[src/rtl/tage_t0_if.sv]
// TAGE T0 base-predictor bus: prediction lookup, update handshake and table RAM port.
// slave is the controller side; master is the environment (core, RAM).
interface tage_t0_if #(
  parameter int unsigned ADDR_WIDTH = 9,
  parameter int unsigned PC_WIDTH   = 32
);
  logic                  pred_req;
  logic [PC_WIDTH-1:0]   pred_pc;
  logic                  pred_vld;
  logic                  pred_taken;
  logic [1:0]            pred_ctr;

  logic                  upd_valid;
  logic                  upd_ready;
  logic [PC_WIDTH-1:0]   upd_pc;
  logic                  upd_taken;
  logic [1:0]            upd_ctr;

  logic                  init_done;

  logic                  ram_we;
  logic [ADDR_WIDTH-1:0] ram_waddr;
  logic [ADDR_WIDTH-1:0] ram_raddr;
  logic [1:0]            ram_wdata;
  logic [1:0]            ram_q;

  modport slave (
    input  pred_req, pred_pc, upd_valid, upd_pc, upd_taken, upd_ctr, ram_q,
    output pred_vld, pred_taken, pred_ctr, upd_ready, init_done,
           ram_we, ram_waddr, ram_raddr, ram_wdata
  );

  modport master (
    output pred_req, pred_pc, upd_valid, upd_pc, upd_taken, upd_ctr, ram_q,
    input  pred_vld, pred_taken, pred_ctr, upd_ready, init_done,
           ram_we, ram_waddr, ram_raddr, ram_wdata
  );
endinterface

[src/rtl/tage_t0_ctrl.sv]
// TAGE T0 bimodal table controller: lookup with write bypass, saturating-counter updates.
// Define TAGE_T0_INIT_SWEEP_EN to sweep the table to 2'b01 after reset; otherwise RAM preload is used.
module tage_t0_ctrl #(
  parameter int unsigned NUM_ENTRIES = 512,
  parameter int unsigned ADDR_WIDTH  = $clog2(NUM_ENTRIES),
  parameter int unsigned PC_WIDTH    = 32
) (
  input logic       clk,
  input logic       rst_n,
  tage_t0_if.slave  bus
);

  typedef enum logic [0:0] {StInit, StRun} state_e;

  state_e                state_q, state_d;
  logic                  init_done_q;
  logic                  pred_vld_q;
  logic                  byp_hit_q;
  logic [1:0]            byp_data_q;
  logic                  ram_we_q, ram_we_d;
  logic [ADDR_WIDTH-1:0] ram_waddr_q, ram_waddr_d;
  logic [1:0]            ram_wdata_q, ram_wdata_d;

  logic [ADDR_WIDTH-1:0] pred_idx;
  logic [ADDR_WIDTH-1:0] upd_idx;
  logic                  upd_acc;
  logic [1:0]            base_ctr;
  logic [1:0]            new_ctr;
  logic [1:0]            pred_ctr;

`ifdef TAGE_T0_INIT_SWEEP_EN
  localparam logic [ADDR_WIDTH:0] SweepEnd = (ADDR_WIDTH+1)'(NUM_ENTRIES);
  localparam state_e              StReset  = StInit;
  logic [ADDR_WIDTH:0] sweep_q, sweep_d;
`else
  localparam state_e              StReset  = StRun;
`endif

  logic unused_pc;
  assign unused_pc = ^{bus.pred_pc[PC_WIDTH-1:ADDR_WIDTH+2], bus.pred_pc[1:0],
                       bus.upd_pc[PC_WIDTH-1:ADDR_WIDTH+2], bus.upd_pc[1:0]};

  assign pred_idx      = bus.pred_pc[ADDR_WIDTH+1:2];
  assign upd_idx       = bus.upd_pc[ADDR_WIDTH+1:2];
  assign upd_acc       = bus.upd_valid & init_done_q;
  assign bus.ram_raddr = pred_idx;

  // Base counter forwards the write in flight so back-to-back updates chain correctly.
  always_comb begin
    base_ctr = (ram_we_q && (ram_waddr_q == upd_idx)) ? ram_wdata_q : bus.upd_ctr;
    new_ctr  = base_ctr;
    if (bus.upd_taken) begin
      if (base_ctr != 2'b11) new_ctr = base_ctr + 2'd1;
    end else begin
      if (base_ctr != 2'b00) new_ctr = base_ctr - 2'd1;
    end
  end

  always_comb begin
    state_d     = state_q;
    ram_we_d    = 1'b0;
    ram_waddr_d = ram_waddr_q;
    ram_wdata_d = ram_wdata_q;
`ifdef TAGE_T0_INIT_SWEEP_EN
    sweep_d     = sweep_q;
`endif
    unique case (state_q)
      StInit: begin
`ifdef TAGE_T0_INIT_SWEEP_EN
        if (sweep_q == SweepEnd) begin
          state_d = StRun;
        end else begin
          ram_we_d    = 1'b1;
          ram_waddr_d = sweep_q[ADDR_WIDTH-1:0];
          ram_wdata_d = 2'b01;
          sweep_d     = sweep_q + (ADDR_WIDTH+1)'(1);
        end
`else
        state_d = StRun;
`endif
      end
      StRun: begin
        // Saturated updates are consumed without touching the RAM.
        if (upd_acc && (new_ctr != base_ctr)) begin
          ram_we_d    = 1'b1;
          ram_waddr_d = upd_idx;
          ram_wdata_d = new_ctr;
        end
      end
      default: state_d = StReset;
    endcase
  end

  always_ff @(posedge clk or negedge rst_n) begin
    if (!rst_n) begin
      state_q     <= StReset;
      init_done_q <= 1'b0;
      pred_vld_q  <= 1'b0;
      byp_hit_q   <= 1'b0;
      byp_data_q  <= 2'b00;
      ram_we_q    <= 1'b0;
      ram_waddr_q <= '0;
      ram_wdata_q <= 2'b00;
`ifdef TAGE_T0_INIT_SWEEP_EN
      sweep_q     <= '0;
`endif
    end else begin
      state_q     <= state_d;
      init_done_q <= (state_d == StRun);
      pred_vld_q  <= bus.pred_req & init_done_q;
      byp_hit_q   <= ram_we_q && (ram_waddr_q == pred_idx);
      byp_data_q  <= ram_wdata_q;
      ram_we_q    <= ram_we_d;
      ram_waddr_q <= ram_waddr_d;
      ram_wdata_q <= ram_wdata_d;
`ifdef TAGE_T0_INIT_SWEEP_EN
      sweep_q     <= sweep_d;
`endif
    end
  end

  // The RAM returns old data on a same-cycle collision, so the bypass overrides it.
  always_comb begin
    pred_ctr = 2'b00;
    if (pred_vld_q) pred_ctr = byp_hit_q ? byp_data_q : bus.ram_q;
  end

  assign bus.pred_vld   = pred_vld_q;
  assign bus.pred_ctr   = pred_ctr;
  assign bus.pred_taken = pred_ctr[1];
  assign bus.upd_ready  = init_done_q;
  assign bus.init_done  = init_done_q;
  assign bus.ram_we     = ram_we_q;
  assign bus.ram_waddr  = ram_waddr_q;
  assign bus.ram_wdata  = ram_wdata_q;

endmodule

[src/flat_wrapper.sv]
// flat-port wrapper written by rule: the top's interface ports become plain ports
module tage_t0_ctrl_flat 
#(
  parameter int unsigned NUM_ENTRIES = 512,
  parameter int unsigned ADDR_WIDTH  = $clog2(NUM_ENTRIES),
  parameter int unsigned PC_WIDTH    = 32
)
  (clk, rst_n, bus_pred_req, bus_pred_pc, bus_upd_valid, bus_upd_pc, bus_upd_taken, bus_upd_ctr, bus_ram_q, bus_pred_vld, bus_pred_taken, bus_pred_ctr, bus_upd_ready, bus_init_done, bus_ram_we, bus_ram_waddr, bus_ram_raddr, bus_ram_wdata);
  tage_t0_if #(.ADDR_WIDTH(ADDR_WIDTH), .PC_WIDTH(PC_WIDTH)) bus_i ();
  input logic clk;
  input logic rst_n;
  input wire logic [$bits(bus_i.pred_req)-1:0] bus_pred_req;
  input wire logic [$bits(bus_i.pred_pc)-1:0] bus_pred_pc;
  input wire logic [$bits(bus_i.upd_valid)-1:0] bus_upd_valid;
  input wire logic [$bits(bus_i.upd_pc)-1:0] bus_upd_pc;
  input wire logic [$bits(bus_i.upd_taken)-1:0] bus_upd_taken;
  input wire logic [$bits(bus_i.upd_ctr)-1:0] bus_upd_ctr;
  input wire logic [$bits(bus_i.ram_q)-1:0] bus_ram_q;
  output wire logic [$bits(bus_i.pred_vld)-1:0] bus_pred_vld;
  output wire logic [$bits(bus_i.pred_taken)-1:0] bus_pred_taken;
  output wire logic [$bits(bus_i.pred_ctr)-1:0] bus_pred_ctr;
  output wire logic [$bits(bus_i.upd_ready)-1:0] bus_upd_ready;
  output wire logic [$bits(bus_i.init_done)-1:0] bus_init_done;
  output wire logic [$bits(bus_i.ram_we)-1:0] bus_ram_we;
  output wire logic [$bits(bus_i.ram_waddr)-1:0] bus_ram_waddr;
  output wire logic [$bits(bus_i.ram_raddr)-1:0] bus_ram_raddr;
  output wire logic [$bits(bus_i.ram_wdata)-1:0] bus_ram_wdata;
  assign bus_i.pred_req = bus_pred_req;
  assign bus_i.pred_pc = bus_pred_pc;
  assign bus_i.upd_valid = bus_upd_valid;
  assign bus_i.upd_pc = bus_upd_pc;
  assign bus_i.upd_taken = bus_upd_taken;
  assign bus_i.upd_ctr = bus_upd_ctr;
  assign bus_i.ram_q = bus_ram_q;
  assign bus_pred_vld = bus_i.pred_vld;
  assign bus_pred_taken = bus_i.pred_taken;
  assign bus_pred_ctr = bus_i.pred_ctr;
  assign bus_upd_ready = bus_i.upd_ready;
  assign bus_init_done = bus_i.init_done;
  assign bus_ram_we = bus_i.ram_we;
  assign bus_ram_waddr = bus_i.ram_waddr;
  assign bus_ram_raddr = bus_i.ram_raddr;
  assign bus_ram_wdata = bus_i.ram_wdata;
  tage_t0_ctrl #(.NUM_ENTRIES(NUM_ENTRIES), .ADDR_WIDTH(ADDR_WIDTH), .PC_WIDTH(PC_WIDTH)) u_core (.clk(clk), .rst_n(rst_n), .bus(bus_i));
endmodule
[config.mk]
export PLATFORM = asap7
export DESIGN_NAME = tage_t0_ctrl_flat
export DESIGN_NICKNAME = d
export VERILOG_FILES = /design/src/rtl/tage_t0_if.sv /design/src/rtl/tage_t0_ctrl.sv /design/src/flat_wrapper.sv
export SDC_FILE = /design/constraint.sdc
export NUM_CORES = 1
export LEC_CHECK = 0
export ABC_AREA = 1
export BUFFER_PORTS_ARGS = -buffer_cell BUFx2_ASAP7_75t_R
export CELL_PAD_IN_SITES_DETAIL_PLACEMENT = 1
export CELL_PAD_IN_SITES_GLOBAL_PLACEMENT = 1
export CORE_UTILIZATION = 37
export CORNER = WC
export DETAILED_ROUTE_END_ITERATION = 12
export PLACE_DENSITY_LB_ADDON = 0.1
export SYNTH_ARGS = -nofsm -noshare
export SYNTH_HDL_FRONTEND = slang
export SYNTH_SLANG_ARGS = --single-unit
[constraint.sdc]
# times in ps, capacitances in fF
create_clock -name clk -period 562 [get_ports clk]
set_clock_uncertainty 20 [all_clocks]
set_input_delay 56.2 -clock clk [delete_from_list [all_inputs] [get_ports clk]]
set_output_delay 56.2 -clock clk [all_outputs]
set_load 2 [all_outputs]
After elaboration in Yosys (flattened, before gate mapping)

Index checks and enable logic that the tools add are counted.

Bitwise logic cells: 2
Add/sub/neg operators: 2
Mux-type cells: 7
Equality and inequality tests: 4
Reduce and logical (&&, ||, !) cells: 4

Operators with widths:

| cell                                              | count |
|---|---|
| equality test 9 bit                               | 2 |
| two-way mux 2 bit                                 | 6 |
| logical AND 1 bit                                 | 3 |
| adder 2 x 1 -> 2 bit (second input constant)      | 1 |
| bitwise AND 1 bit                                 | 2 |
| != test 2 bit                                     | 1 |
| != test 2 bit (second input constant)             | 1 |
| nonzero test 2 bit                                | 1 |
| subtractor 2 x 1 -> 2 bit (second input constant) | 1 |
| two-way mux 1 bit                                 | 1 |

Flip-flop bits (word level): 17
Logic and storage cells: 26
Input port bits: 73

Longest topological paths before layout

Gate-level depths: netlist (run 1).

Depth after elaboration: 9
Gate-level depth with buffers: 12
Gate-level depth less buffers: 10

Worst setup path before layout (run 1)

OpenSTA, ideal clock, no wires.

Path type: register -> register
Start: reg u_core.ram_waddr_q[2] (netlist: u_core.bus.ram_waddr[2])
End: reg u_core.ram_waddr_q[2] (netlist: u_core.bus.ram_waddr[2])
Stages on the path, launching flop included: 11
Arrival time: 419.1 ps
Path buffers: 1
Path slack: 87.3 ps
Required time: 506.4 ps
Cell sequence: DFFASRHQNx1 -> XOR2x2 -> NAND3x1 -> INVx1 -> NAND3x2 -> NAND2x1 -> AOI21x1 -> NAND2x2 -> BUFx12f -> NAND3x2 -> NAND2x2

Word-level cells in the longest chain between the ends: 8
Elaborated cells between the ends (all ways): 12
Classes of those cells: 2 x add/sub; 3 x eq/ne; 4 x mux; 3 x reduce/logical

RTL lines:

| what                                                    | RTL line                               | text |
|---|---|---|
| start, declared                                         | tage_t0_ctrl.sv:21                     | `logic [ADDR_WIDTH-1:0] ram_waddr_q, ram_waddr_d;` |
| start signal, assigned                                  | tage_t0_ctrl.sv:114                    | `ram_waddr_q <= ram_waddr_d;` |
| equality test 9 bit *                                   | tage_t0_ctrl.sv:50                     | `base_ctr = (ram_we_q && (ram_waddr_q == upd_idx)) ? ram_wdata_q : bus.upd_ctr;` |
| logical AND 1 bit *                                     | tage_t0_ctrl.sv:50                     |  |
| two-way mux 2 bit *                                     | tage_t0_ctrl.sv:50                     |  |
| subtractor 2 x 1 -> 2 bit, or another cell as far along | tage_t0_ctrl.sv:55                     | `if (base_ctr != 2'b00) new_ctr = base_ctr - 2'd1;` |
| two-way mux 2 bit, on equally long branches             | tage_t0_ctrl.sv:55, tage_t0_ctrl.sv:53 |  |
| two-way mux 2 bit                                       | tage_t0_ctrl.sv:52                     | `if (bus.upd_taken) begin` |
| != test 2 bit *                                         | tage_t0_ctrl.sv:84                     | `if (upd_acc && (new_ctr != base_ctr)) begin` |
| logical AND 1 bit *                                     | tage_t0_ctrl.sv:84                     |  |

Every way passes the cells marked *; elsewhere a longest branch is shown, timed or not.
A chain may end at the register's enable or synchronous reset.

Final worst setup path (run 1)

Start: reg u_core.ram_waddr_q[1] (netlist: u_core.bus.ram_waddr[1])
End: reg u_core.ram_waddr_q[0] (netlist: u_core.bus.ram_waddr[0])

Same word-level chain as after synthesis.

==> results of run 1 <==
[kinds of logic (layout without fill, tap and decap cells)]
group / count (synthesis) / count (layout) / synth area share
compound gates: 33 / 33 / 0.151
xor+xnor: 12 / 12 / 0.0722
buf+inv: 49 / 101 / 0.144
flops: 17 / 17 / 0.238
other cells: 1 / 18 / 0.00162
simple gates: 74 / 74 / 0.392
[metal layers]
layer,up-vias,track usage,part of all wire
M1,685,-,-
M2,921,0.130,0.41
M3,76,0.115,0.48
M4,43,0.0183,0.051
M5,0,0.0224,0.059
M6,0,0,0
M7,-,0,0
[state kept, by name, summed over array words and instances (netlist names)]
| name | flops |
|---|---|
| u_core.bus.init_done | 1 |
| u_core.bus.pred_vld | 1 |
| u_core.bus.ram_waddr | 9 |
| u_core.bus.ram_wdata | 2 |
| u_core.bus.ram_we | 1 |
| u_core.byp_data_q | 2 |
| u_core.byp_hit_q | 1 |
[worst register-to-register path, stage delays in order (launching register included)]
cell,delay (ps)
DFFASRHQNx1_ASAP7_75t_R,141
XOR2x1_ASAP7_75t_R,50
AND3x1_ASAP7_75t_R,86
NAND3x2_ASAP7_75t_R,32
NAND2x1_ASAP7_75t_R,30
AOI21x1_ASAP7_75t_R,29
NAND2x2_ASAP7_75t_R,30
BUFx6f_ASAP7_75t_R,48
NAND3x2_ASAP7_75t_R,24
NAND2x2_ASAP7_75t_R,16
[synth_stat cells (8+ instances only)]
master,instances
INVx1_ASAP7_75t_R,19
OAI21x1_ASAP7_75t_R,15
NOR2x1_ASAP7_75t_R,12
BUFx6f_ASAP7_75t_R,8
NAND3x1_ASAP7_75t_R,8
NAND2x2_ASAP7_75t_R,14
DFFASRHQNx1_ASAP7_75t_R,17
XOR2x2_ASAP7_75t_R,8
NAND3x2_ASAP7_75t_R,11
BUFx2_ASAP7_75t_R,13
NAND2x1_ASAP7_75t_R,11
[power breakdown]
part	total, W	internal, W	switching, W
logic	0.0000604	0.0000281	0.0000321
clock network	0.0000152	0.00000505	0.0000101
registers	0.0000348	0.0000279	0.00000679
[metrics by stage]
| stage | std cells | hold WS, ps |
|---|---|---|
| after floorplan | 203 | 7.95 |
| after global placement | 303 | 62.6 |
| after detailed placement | 303 | 61.4 |
| after CTS | 317 | 0.539 |
| after global routing | 317 | 1.06 |
| final | 317 | 3.26 |
[final cells by class]
class	instances	area (µm²)
clock inverter	1	0.0875
multi-input combinational	119	16.7
sequential	17	6.44
inverter	26	1.27
timing repair buffer	71	5.29
clock buffer	3	0.219
tie	18	0.787
tap	62	1.81
fill	484	38.4
[how the worst min path moves through the flow]
stage | from | endpoint | slack, ps | depth (start not counted)
after floorplan | rst_n | u_core.bus.init_done | 8 | 0
after global placement | rst_n | u_core.bus.pred_vld | 63 | 1
after detailed placement | rst_n | u_core.bus.pred_vld | 61 | 1
after CTS | bus_upd_pc[9] | u_core.bus.ram_waddr[7] | 0.5 | 3
after global routing | bus_upd_pc[9] | u_core.bus.ram_waddr[7] | 1 | 3
final | bus_upd_pc[9] | u_core.bus.ram_waddr[7] | 3 | 3
==> summary.txt, run 1 <==
Status
  • Status: finished, final reports clean

GRT
  • Wire length of the first global-routing pass: 831 µm
  • Via count of the first global-routing pass: ~1,700
  • Total global-route track usage: 0.0586
  • Maximum number of pins on one net before global-route repair: 18
  • Gr ovfl total: 0

Clocking
  • Post-CTS Hold Fix Bufs: 10
  • Clock tree root buffer cell: BUFx2_ASAP7_75t_R
  • CTS tree: built
  • Post-CTS setup-driven buffer insertion count: 0
  • Latest clock arrival within the worst-skew pair: 70 ps
  • CTS H-tree lvls: 1
  • Buffer depth of the longest clock path: 2
  • Clock tree sinks: 17
  • Post-cts resize count: 0
  • Cts bufs inserted: 3
  • Register clock-pin slew on the reported worst setup and hold paths: 52 ps

Setup path
  • Kind of end point of the critical path: flip-flop
  • Largest delay contributor family on the critical path: simple AND/OR/NAND/NOR gates
  • Critical path required time: roughly 600 ps
  • R2R Path End: u_core.bus.ram_waddr[0]
  • Worst-case register-to-register setup slack: 34 ps
  • Number of stages on the worst setup path: 9
  • Peak per-stage delay on the critical path: 141 ps
  • Worst EP arrival: 554 ps
  • Worst path cell trace: XOR2x1, AND3x1, NAND3x2, NAND2x1, AOI21x1, NAND2x2, BUFx6f, NAND3x2, NAND2x2
  • Capture point of the critical path: u_core.bus.ram_waddr[0]
  • CP Class: flip-flop to flip-flop
  • Critical Path Slowest Stage Cell: DFFASRHQNx1_ASAP7_75t_R
  • Launch point of the worst reg-to-reg path: u_core.bus.ram_waddr[1]
  • Largest fanout on the critical path: 7
  • Worst reg2reg path depth: 9
  • Launch point of the worst path: u_core.bus.ram_waddr[1]
  • Number of buffer and inverter stages on the critical path: 1
  • Type of origin of the critical path: flip-flop

Yosys
  • Number of warnings printed during yosys synthesis: 1
  • Cell count after synthesis: 186
  • Number of flip-flops and latches in the synthesized netlist: 17
  • Netlist Area Pre-Place: ~27 µm²
  • Prevailing post-synth register cell: DFFASRHQNx1_ASAP7_75t_R
  • Fraction of synthesis flops using an asynchronous set or reset pin: 1.00
  • Share of synthesized area occupied by flip-flops and latches: 0.238
  • Cell variety after synth: 31
  • Mean cell area of the mapped netlist: approximately 0.15 µm²
  • Top area cells in the synthesized netlist: DFFASRHQNx1_ASAP7_75t_R (24%), NAND3x2_ASAP7_75t_R (12%), NAND2x2_ASAP7_75t_R (7.5%)
  • Post-synth top area share: 0.238
  • Synth area leader: DFFASRHQNx1_ASAP7_75t_R

Layout
  • Number of antenna cells inserted: 0
  • Final Util: 0.459
  • Fraction of layout instances using a drive strength above 1: 0.522
  • Most common cell after layout, fill and taps aside: BUFx2_ASAP7_75t_R
  • Design Area, Final: 32.6 µm²
  • Most frequent cells in the layout: BUFx2_ASAP7_75t_R (70), INVx1_ASAP7_75t_R (19), TIEHIx1_ASAP7_75t_R (18), DFFASRHQNx1_ASAP7_75t_R (17), OAI21x1_ASAP7_75t_R (15)
  • Total Nets Final: between 300 and 400
  • Area growth from synthesis to final layout: 20.4%

Run
  • Number of violations of the max-capacitance limit: 0

STA
  • Max Clk Rate: 1890 MHz
  • Worst path setup slack after routing: between 30 and 40 ps
  • Worst slew margin relative to its limit: 0.603
  • Fraction of the cycle the final worst path needs: 0.939
  • Actual transition at the worst max-transition pin: around 130 ps
  • Number of failing hold endpoints at the final stage: 0
  • Total negative setup slack: 0 ps
  • Crit path time final: 528 ps
  • Final setup vio count: 0
  • Max-slew violation count: 0
  • Setup repair after global routing missed its margin: false

Power
  • Final Total Pwr: 0.000110 W
  • Static leakage: 287 nW
  • Highest ir drop seen on vdd: ~0.88 mV
  • Power Density: 3390 nW/µm²

Placement
  • Setup slack at placement: approximately 35 ps
  • Number of buffers added on ports: 53
  • Final weighted congestion of routability-driven global placement: 0.526
  • Cell area after placement: approximately 32 µm²
  • Post-DP HPWL: 438 µm

Route
  • Wire length on M4: 26 µm
  • Iter 0 DRT Violations: 18
  • Routed WL per cell: 1.60 µm
  • Number of vias after detailed routing: 1,725
  • Detailed-router iteration count before antenna repair: 2
  • Via density per instance: 5.44
  • Total wire length after detailed routing: a little over 500 µm
  • WL M3: 244 µm
  • M2 Routed Length: 205 µm
  • Number of DRC violations after detailed routing: 0
  • Antenna Violating Nets Remaining: 0

Floorplanning
  • Number of I/O pins: 100
  • Area of the core: 71.0 µm²
  • Initial standard-cell utilization of the core: 0.381
  • Die outline area: 111 µm²
  • Horizontal die dimension: 10.5 µm
  • Overall die height: 10.5 µm
  • FP Rows: 31

Hold path
  • Hold WC Path Type: input port to flip-flop
Note: power is estimated with default switching activity, not from simulation.
==> run 2: changes to the inputs <==
--- a/config.mk
+++ b/config.mk
@@ -12,6 +12,7 @@
 export CORE_UTILIZATION = 37
 export CORNER = WC
 export DETAILED_ROUTE_END_ITERATION = 12
+export HOLD_SLACK_MARGIN = 5.0
 export PLACE_DENSITY_LB_ADDON = 0.1
 export SYNTH_ARGS = -nofsm -noshare
 export SYNTH_HDL_FRONTEND = slang
==> run 2 against run 1 <==
Against the previous run: final cell count grew 0.63%; die area stayed put; global-route usage hardly changed; sequential power is essentially flat; sequential cell count is the same; via count grew 0.87%; final area increased by 0.45%; routed wire length is 0.79% higher; setup slack about the same; sequential share of layout area decreased by 0.088 points.
==> summary.txt, run 2 (synthesis gave the netlist of run 1 again) <==
Layout
  • Flip-flop count of the largest register after layout: 9 (unchanged)
  • Total Nets Final: 331 (+0.61%)
  • Number of standard cells in the layout, taps in and fillers out: 319 (+0.63%)
  • Filler instances: 487 (+0.62%)
  • Fraction of layout instances using a drive strength above 1: 0.525 (+0.00372)
  • Number of antenna cells inserted: 0 (unchanged)
  • Most frequent cells in the layout: BUFx2_ASAP7_75t_R (72), INVx1_ASAP7_75t_R (19), TIEHIx1_ASAP7_75t_R (18), DFFASRHQNx1_ASAP7_75t_R (17), OAI21x1_ASAP7_75t_R (15)
  • Area growth from synthesis to final layout: 20.9%
  • Most common cell after layout, fill and taps aside: BUFx2_ASAP7_75t_R

Route
  • Number of DRC violations after detailed routing: 0 (unchanged)
  • Wire length on M4: 25 µm (-3.8%)
  • Total wire length after detailed routing: 510 µm (+0.79%)
  • WL M3: 247 µm (+1.2%)
  • Detailed-router iteration count before antenna repair: 2 (unchanged)
  • Via density per instance: 5.45 (+0.24%)
  • Antenna Violating Nets Remaining: 0 (unchanged)
  • Routed WL per cell: 1.60 µm (+0.16%)
  • Iter 0 DRT Violations: 17 (-1)
  • M2 Routed Length: 207 µm (+0.98%)
  • Number of vias after detailed routing: 1,740 (+0.87%)

Setup path
  • Number of buffer and inverter stages on the critical path: 1 (unchanged)
  • Largest delay contributor family on the critical path: simple AND/OR/NAND/NOR gates
  • Worst EP arrival: 554 ps (about the same)
  • Worst reg2reg path depth: 9 (unchanged)
  • Critical path required time: 588 ps (about the same)
  • Number of stages on the worst setup path: 9 (unchanged)
  • Launch point of the worst reg-to-reg path: u_core.bus.ram_waddr[1]
  • Type of origin of the critical path: flip-flop
  • Worst-case register-to-register setup slack: 34 ps (about the same)
  • Worst path cell trace: XOR2x1, AND3x1, NAND3x2, NAND2x1, AOI21x1, NAND2x2, BUFx6f, NAND3x2, NAND2x2
  • Peak per-stage delay on the critical path: 141 ps (about the same)
  • Kind of end point of the critical path: flip-flop
  • CP Class: flip-flop to flip-flop
  • Largest fanout on the critical path: 7 (unchanged)
  • R2R Path End: u_core.bus.ram_waddr[0]
  • Critical Path Slowest Stage Cell: DFFASRHQNx1_ASAP7_75t_R

Floorplanning
  • Initial standard-cell utilization of the core: 0.381 (unchanged)
  • Overall die height: 10.5 µm (unchanged)
  • Area of the core: 71.0 µm² (unchanged)
  • Number of I/O pins: 100 (unchanged)
  • Die outline area: 111 µm² (unchanged)
  • Horizontal die dimension: 10.5 µm (unchanged)
  • FP Rows: 31 (unchanged)

STA
  • Total negative setup slack: 0 ps (unchanged)
  • Setup repair after global routing missed its margin: false
  • Number of failing hold endpoints at the final stage: 0 (unchanged)
  • Max Clk Rate: 1890 MHz (about the same)
  • Final setup vio count: 0 (unchanged)
  • Crit path time final: 528 ps (-0.0399 ps)
  • Worst slew margin relative to its limit: 0.600 (-0.00350)
  • Fraction of the cycle the final worst path needs: 0.939 (about the same)
  • Max-slew violation count: 0 (unchanged)
  • Actual transition at the worst max-transition pin: 128 ps (+1.12 ps)

Clocking
  • CTS H-tree lvls: 1 (unchanged)
  • Buffer depth of the longest clock path: 2 (unchanged)
  • Register clock-pin slew on the reported worst setup and hold paths: 56 ps (+4 ps)
  • Latest clock arrival within the worst-skew pair: 70 ps (about the same)
  • CTS tree: built
  • Clock tree sinks: 17 (unchanged)
  • Cts bufs inserted: 3 (unchanged)
  • Post-cts resize count: 0 (unchanged)
  • Clock tree root buffer cell: BUFx2_ASAP7_75t_R

Power
  • Power Density: 3380 nW/µm² (-0.20%)
  • Highest ir drop seen on vdd: 0.881 mV (+0.26%)
  • Static leakage: 289 nW (+0.66%)

Status
  • Status: finished, final reports clean

Hold path
  • Launch point of the worst hold path: bus_pred_req
  • Hold WC Path Type: input port to flip-flop
  • Worst-case hold path end point: u_core.bus.pred_vld
  • Worst hold stages: 3 (unchanged)

GRT
  • Maximum number of pins on one net before global-route repair: 18 (unchanged)
  • Gr ovfl total: 0 (unchanged)
  • Total global-route track usage: 0.0589 (+0.000321)
  • Wire length of the first global-routing pass: 834 µm (+0.36%)
  • Via count of the first global-routing pass: 1,711 (+0.35%)

Placement
  • Number of buffers added on ports: 53 (unchanged)
  • Final weighted congestion of routability-driven global placement: 0.526 (unchanged)
  • Post-DP HPWL: 438 µm (unchanged)
  • Placed cell count: 303 (unchanged)

Run
  • Number of violations of the max-capacitance limit: 0 (unchanged)
## run 2: cell count changes in the layout (fill, tap and decap cells not counted)
cell	delta
BUFx2_ASAP7_75t_R	+2
## run 2: how the worst max path moves through the flow
stage | endpoint | slack, ps | startpoint
3_5_place_dp | u_core.bus.ram_waddr[1] | 35 | u_core.bus.ram_waddr[1]
6_report | u_core.bus.ram_waddr[0] | 34 | u_core.bus.ram_waddr[1]
4_1_cts | u_core.bus.ram_waddr[0] | 30 | u_core.bus.ram_waddr[1]
3_3_place_gp | u_core.bus.ram_waddr[6] | 36 | u_core.bus.ram_waddr[1]
2_1_floorplan | u_core.bus.ram_waddr[2] | 87 | u_core.bus.ram_waddr[2]
5_1_grt | u_core.bus.ram_waddr[4] | 15 | u_core.bus.ram_waddr[1]
## run 2: layer usage
layer  up-vias  track usage  share of wire
M3          78        0.116           0.48
M4          43       0.0183          0.049
M5           0       0.0224          0.059
M1         689            -              -
M6           0            0              0
M7           -            0              0
M2         930        0.130           0.41
## run 2: repair_timing
action / in CTS / in global routing
setup buffers: 0 / 0
hold endpoints to repair: 27 / 0
hold buffers: 12 / 0
## run 2: cell type report
type,count,area [µm²],area share
multi-input cells,119,16.7,0.509
flip-flops and latches,17,6.44,0.197
repair buffers,73,5.44,0.166
well taps,62,1.81,0.0553
inverters,26,1.27,0.0388
tie cells,18,0.787,0.0241
clock buffers,3,0.219,0.00669
clock inverters,1,0.0875,0.00267
## run 2: worst register-to-register path: cells and delay by family (launching register included)
kind            cells  stage delay [ps]
buf+inv             1               48
xor+xnor            1               50
flops               1              141
compound gates      1               29
simple gates        6              218
## run 2: where the power goes
part	switching, W	internal [W]
registers	0.00000679	0.0000279
clock network	0.0000102	0.00000506
logic	0.0000321	0.0000282
## run 2: through the flow
stage / setup slack (ps) / instance area, µm² / hold WS (ps) / utilization / total power [W]
global route: 15.3 / 32.7 / 5.93 / 0.461 / 0.000116
global placement: 36.2 / 31.5 / 62.6 / 0.444 / 0.0000956
floorplan: 87.3 / 27.8 / 7.95 / - / 0.0000863
finish: 34.1 / 32.7 / 10.3 / 0.461 / 0.000111
CTS: 30.0 / 32.7 / 9.54 / 0.461 / 0.000112
detailed placement: 34.7 / 31.5 / 61.4 / 0.444 / 0.0000958
==> run 3: changes to the inputs <==
--- a/config.mk
+++ b/config.mk
@@ -9,11 +9,12 @@
 export BUFFER_PORTS_ARGS = -buffer_cell BUFx2_ASAP7_75t_R
 export CELL_PAD_IN_SITES_DETAIL_PLACEMENT = 1
 export CELL_PAD_IN_SITES_GLOBAL_PLACEMENT = 1
-export CORE_UTILIZATION = 37
+export CORE_UTILIZATION = 40
 export CORNER = WC
 export DETAILED_ROUTE_END_ITERATION = 12
 export HOLD_SLACK_MARGIN = 5.0
 export PLACE_DENSITY_LB_ADDON = 0.1
+export SKIP_LAST_GASP = 1
 export SYNTH_ARGS = -nofsm -noshare
 export SYNTH_HDL_FRONTEND = slang
 export SYNTH_SLANG_ARGS = --single-unit
==> constraint.sdc (replaced) <==
# times in ps, capacitances in fF
create_clock -name clk -period 680 [get_ports clk]
set_clock_uncertainty 20 [all_clocks]
set_input_delay 68 -clock clk [delete_from_list [all_inputs] [get_ports clk]]
set_output_delay 68 -clock clk [all_outputs]
set_load 2 [all_outputs]
==> run 3 against run 2 <==
Against the previous run: final cell count decreased by 4.4%; setup slack improved by 74 ps; clock power rose by 8%; die area down 6.1%; clock-buffer cell count increased by 1; largest power group unchanged; via count fell by 2.0%; critical path depth fell by 1; global-route usage is 0.49 points higher; final area is 2.6% lower.
==> summary.txt, run 3 (synthesis gave the netlist of run 1 again) <==
Clocking
  • Clock tree root buffer cell: BUFx2_ASAP7_75t_R
  • Latest clock arrival within the worst-skew pair: 70 ps (about the same)
  • Post-CTS setup-driven buffer insertion count: 0 (unchanged)
  • Post-cts resize count: 0 (unchanged)
  • CTS tree: built
  • Register clock-pin slew on the reported worst setup and hold paths: 56 ps (about the same)
  • Clock tree sinks: 17 (unchanged)
  • CTS H-tree lvls: 1 (unchanged)
  • Buffer depth of the longest clock path: 2 (unchanged)
  • Cts bufs inserted: 3 (unchanged)

Layout
  • Fraction of layout instances using a drive strength above 1: 0.502 (-0.0233)
  • Most frequent cells in the layout: BUFx2_ASAP7_75t_R (63), INVx1_ASAP7_75t_R (19), TIEHIx1_ASAP7_75t_R (18), DFFASRHQNx1_ASAP7_75t_R (17), OAI21x1_ASAP7_75t_R (15)
  • Total area of sequential cells: 6.44 µm² (unchanged)
  • Most common cell after layout, fill and taps aside: BUFx2_ASAP7_75t_R
  • Area growth from synthesis to final layout: 17.7%
  • Multi-input gate area in the final layout: 16.7 µm² (unchanged)
  • Total Nets Final: 319 (-3.6%)
  • Flip-flop count of the largest register after layout: 9 (unchanged)
  • Number of antenna cells inserted: 0 (unchanged)
  • Filler instances: 462 (-5.1%)

Placement
  • Post-DP HPWL: 424 µm (-3.3%)
  • Setup slack at placement: 106 ps (+71.1 ps)
  • Final weighted congestion of routability-driven global placement: 0.514 (-2.4%)
  • Number of buffers added on ports: 53 (unchanged)

Floorplanning
  • Number of I/O pins: 100 (unchanged)
  • Area of the core: 66.0 µm² (-6.9%)
  • FP Rows: 30 (-3.2%)
  • Horizontal die dimension: 10.2 µm (-3.1%)
  • Overall die height: 10.2 µm (-3.1%)
  • Initial standard-cell utilization of the core: 0.409 (+0.0284)
  • Die outline area: 104 µm² (-6.1%)

STA
  • Max-slew violation count: 0 (unchanged)
  • Number of failing hold endpoints at the final stage: 0 (unchanged)
  • Worst slew margin relative to its limit: 0.312 (-0.287)
  • Max Clk Rate: 1750 MHz (-7.7%)
  • Final setup vio count: 0 (unchanged)
  • Crit path time final: 572 ps (+44.2 ps)
  • Actual transition at the worst max-transition pin: 220 ps (+91.9 ps)
  • Total negative setup slack: 0 ps (unchanged)
  • Fraction of the cycle the final worst path needs: 0.841 (-0.0981)
  • Hold slack: 4.88 ps (-5.44 ps)
  • Setup repair after global routing missed its margin: false
  • Worst path setup slack after routing: 108 ps (+73.8 ps)

Route
  • Antenna Violating Nets Remaining: 0 (unchanged)
  • Number of DRC violations after detailed routing: 0 (unchanged)
  • Iter 0 DRT Violations: 36 (+19)
  • Total wire length after detailed routing: 505 µm (-0.98%)
  • Number of vias after detailed routing: 1,706 (-2.0%)
  • Via density per instance: 5.59 (+2.5%)
  • Detailed-router iteration count before antenna repair: 2 (unchanged)
  • Routed WL per cell: 1.66 µm (+3.6%)

GRT
  • Via count of the first global-routing pass: 1,796 (+5.0%)
  • Gr ovfl total: 0 (unchanged)
  • Total global-route track usage: 0.0638 (+0.00486)
  • Maximum number of pins on one net before global-route repair: 18 (unchanged)
  • Wire length of the first global-routing pass: 820 µm (-1.7%)

Setup path
  • Peak per-stage delay on the critical path: 118 ps (-23 ps)
  • Largest fanout on the critical path: 11 (+4)
  • Kind of end point of the critical path: flip-flop
  • Type of origin of the critical path: flip-flop
  • Critical path required time: 699 ps (+112 ps)
  • CP Class: flip-flop to flip-flop
  • Worst-case register-to-register setup slack: 108 ps (+74 ps)
  • Critical Path Slowest Stage Cell: DFFASRHQNx1_ASAP7_75t_R
  • Worst EP arrival: 592 ps (+38 ps)
  • Worst path cell trace: XOR2x2, AND3x1, NAND3x2, NAND2x1, AOI21x1, NAND2x2, NAND3x2, NAND2x2

Power
  • Highest ir drop seen on vdd: 0.731 mV (-17%)
  • Static leakage: 276 nW (-4.5%)
  • Power Density: 2960 nW/µm² (-13%)

Status
  • Status: finished, final reports clean

Run
  • Number of violations of the max-capacitance limit: 0 (unchanged)

Hold path
  • Hold WC Path Type: input port to asynchronous set/reset pin
==> run 3: cell types whose count changed in the layout (fill, tap and decap cells not counted) <==
cell and change:
INVx4_ASAP7_75t_R -1, BUFx3_ASAP7_75t_R -3, BUFx10_ASAP7_75t_R +1, BUFx2_ASAP7_75t_R -9
==> run 3: cell type report <==
cell class | instances | share of cell area
repair buffers | 61 | 0.142
flip-flops and latches | 17 | 0.202
well taps | 60 | 0.0549
clock buffers | 4 | 0.0133
multi-input cells | 119 | 0.523
inverters | 26 | 0.0398
tie cells | 18 | 0.0247
==> run 3: final timing paths <==
check | from | endpoint | depth (start not counted)
setup / recovery | u_core.bus.ram_waddr[4] | u_core.bus.ram_waddr[6] | 8
hold / removal | rst_n | u_core.byp_data_q[0] | 2
setup reg to reg | u_core.bus.ram_waddr[4] | u_core.bus.ram_waddr[6] | 8
hold reg to reg | u_core.bus.ram_wdata[0] | u_core.byp_data_q[0] | 1
max in group asynchronous | rst_n | u_core.bus.ram_waddr[6] | 2
min in group clk | bus_upd_pc[7] | u_core.bus.ram_waddr[5] | 3
==> run 3: critical path, delay by kind of cell, from the launching register on <==
kind	cells	cell delay, ps
flip-flops	1	118
AND/OR/NAND/NOR	6	296
AO/OA/AOI/OAI	1	28
XOR/XNOR	1	67
==> run 3: repair_timing <==
| action | CTS | global route |
|---|---|---|
| hold endpoints to repair | 21 | 2 |
| setup endpoints to repair | 0 | 0 |
| hold buffers | 5 | 2 |
==> run 3: power by group <==
| part | total (W) | switching [W] | leakage (nW) | internal, W |
|---|---|---|---|---|
| Combinational | 0.0000485 | 0.0000258 | 230 | 0.0000225 |
| Sequential | 0.0000292 | 0.00000611 | 38.7 | 0.0000231 |
| Clock | 0.0000165 | 0.00000810 | 7.07 | 0.00000837 |
==> run 3: metrics by stage <==
| step | area, µm² | util | instances | power, W |
|---|---|---|---|---|
| finish | 31.8 | 0.482 | 305 | 0.0000942 |
| global route | 31.8 | 0.482 | 305 | 0.0000981 |
| CTS | 31.7 | 0.480 | 303 | 0.0000949 |
| detailed placement | 30.9 | 0.468 | 294 | 0.0000784 |
| global placement | 30.9 | 0.468 | 294 | 0.0000782 |
| floorplan | 27.8 | - | 203 | 0.0000714 |
==> run 3: routing by layer <==
metal,wire length [µm],GRT usage,up-vias
M7,0,0,-
M6,0,0,0
M5,38,0.0300,0
M4,27,0.0180,40
M3,241,0.129,74
M2,197,0.134,926
M1,-,-,666
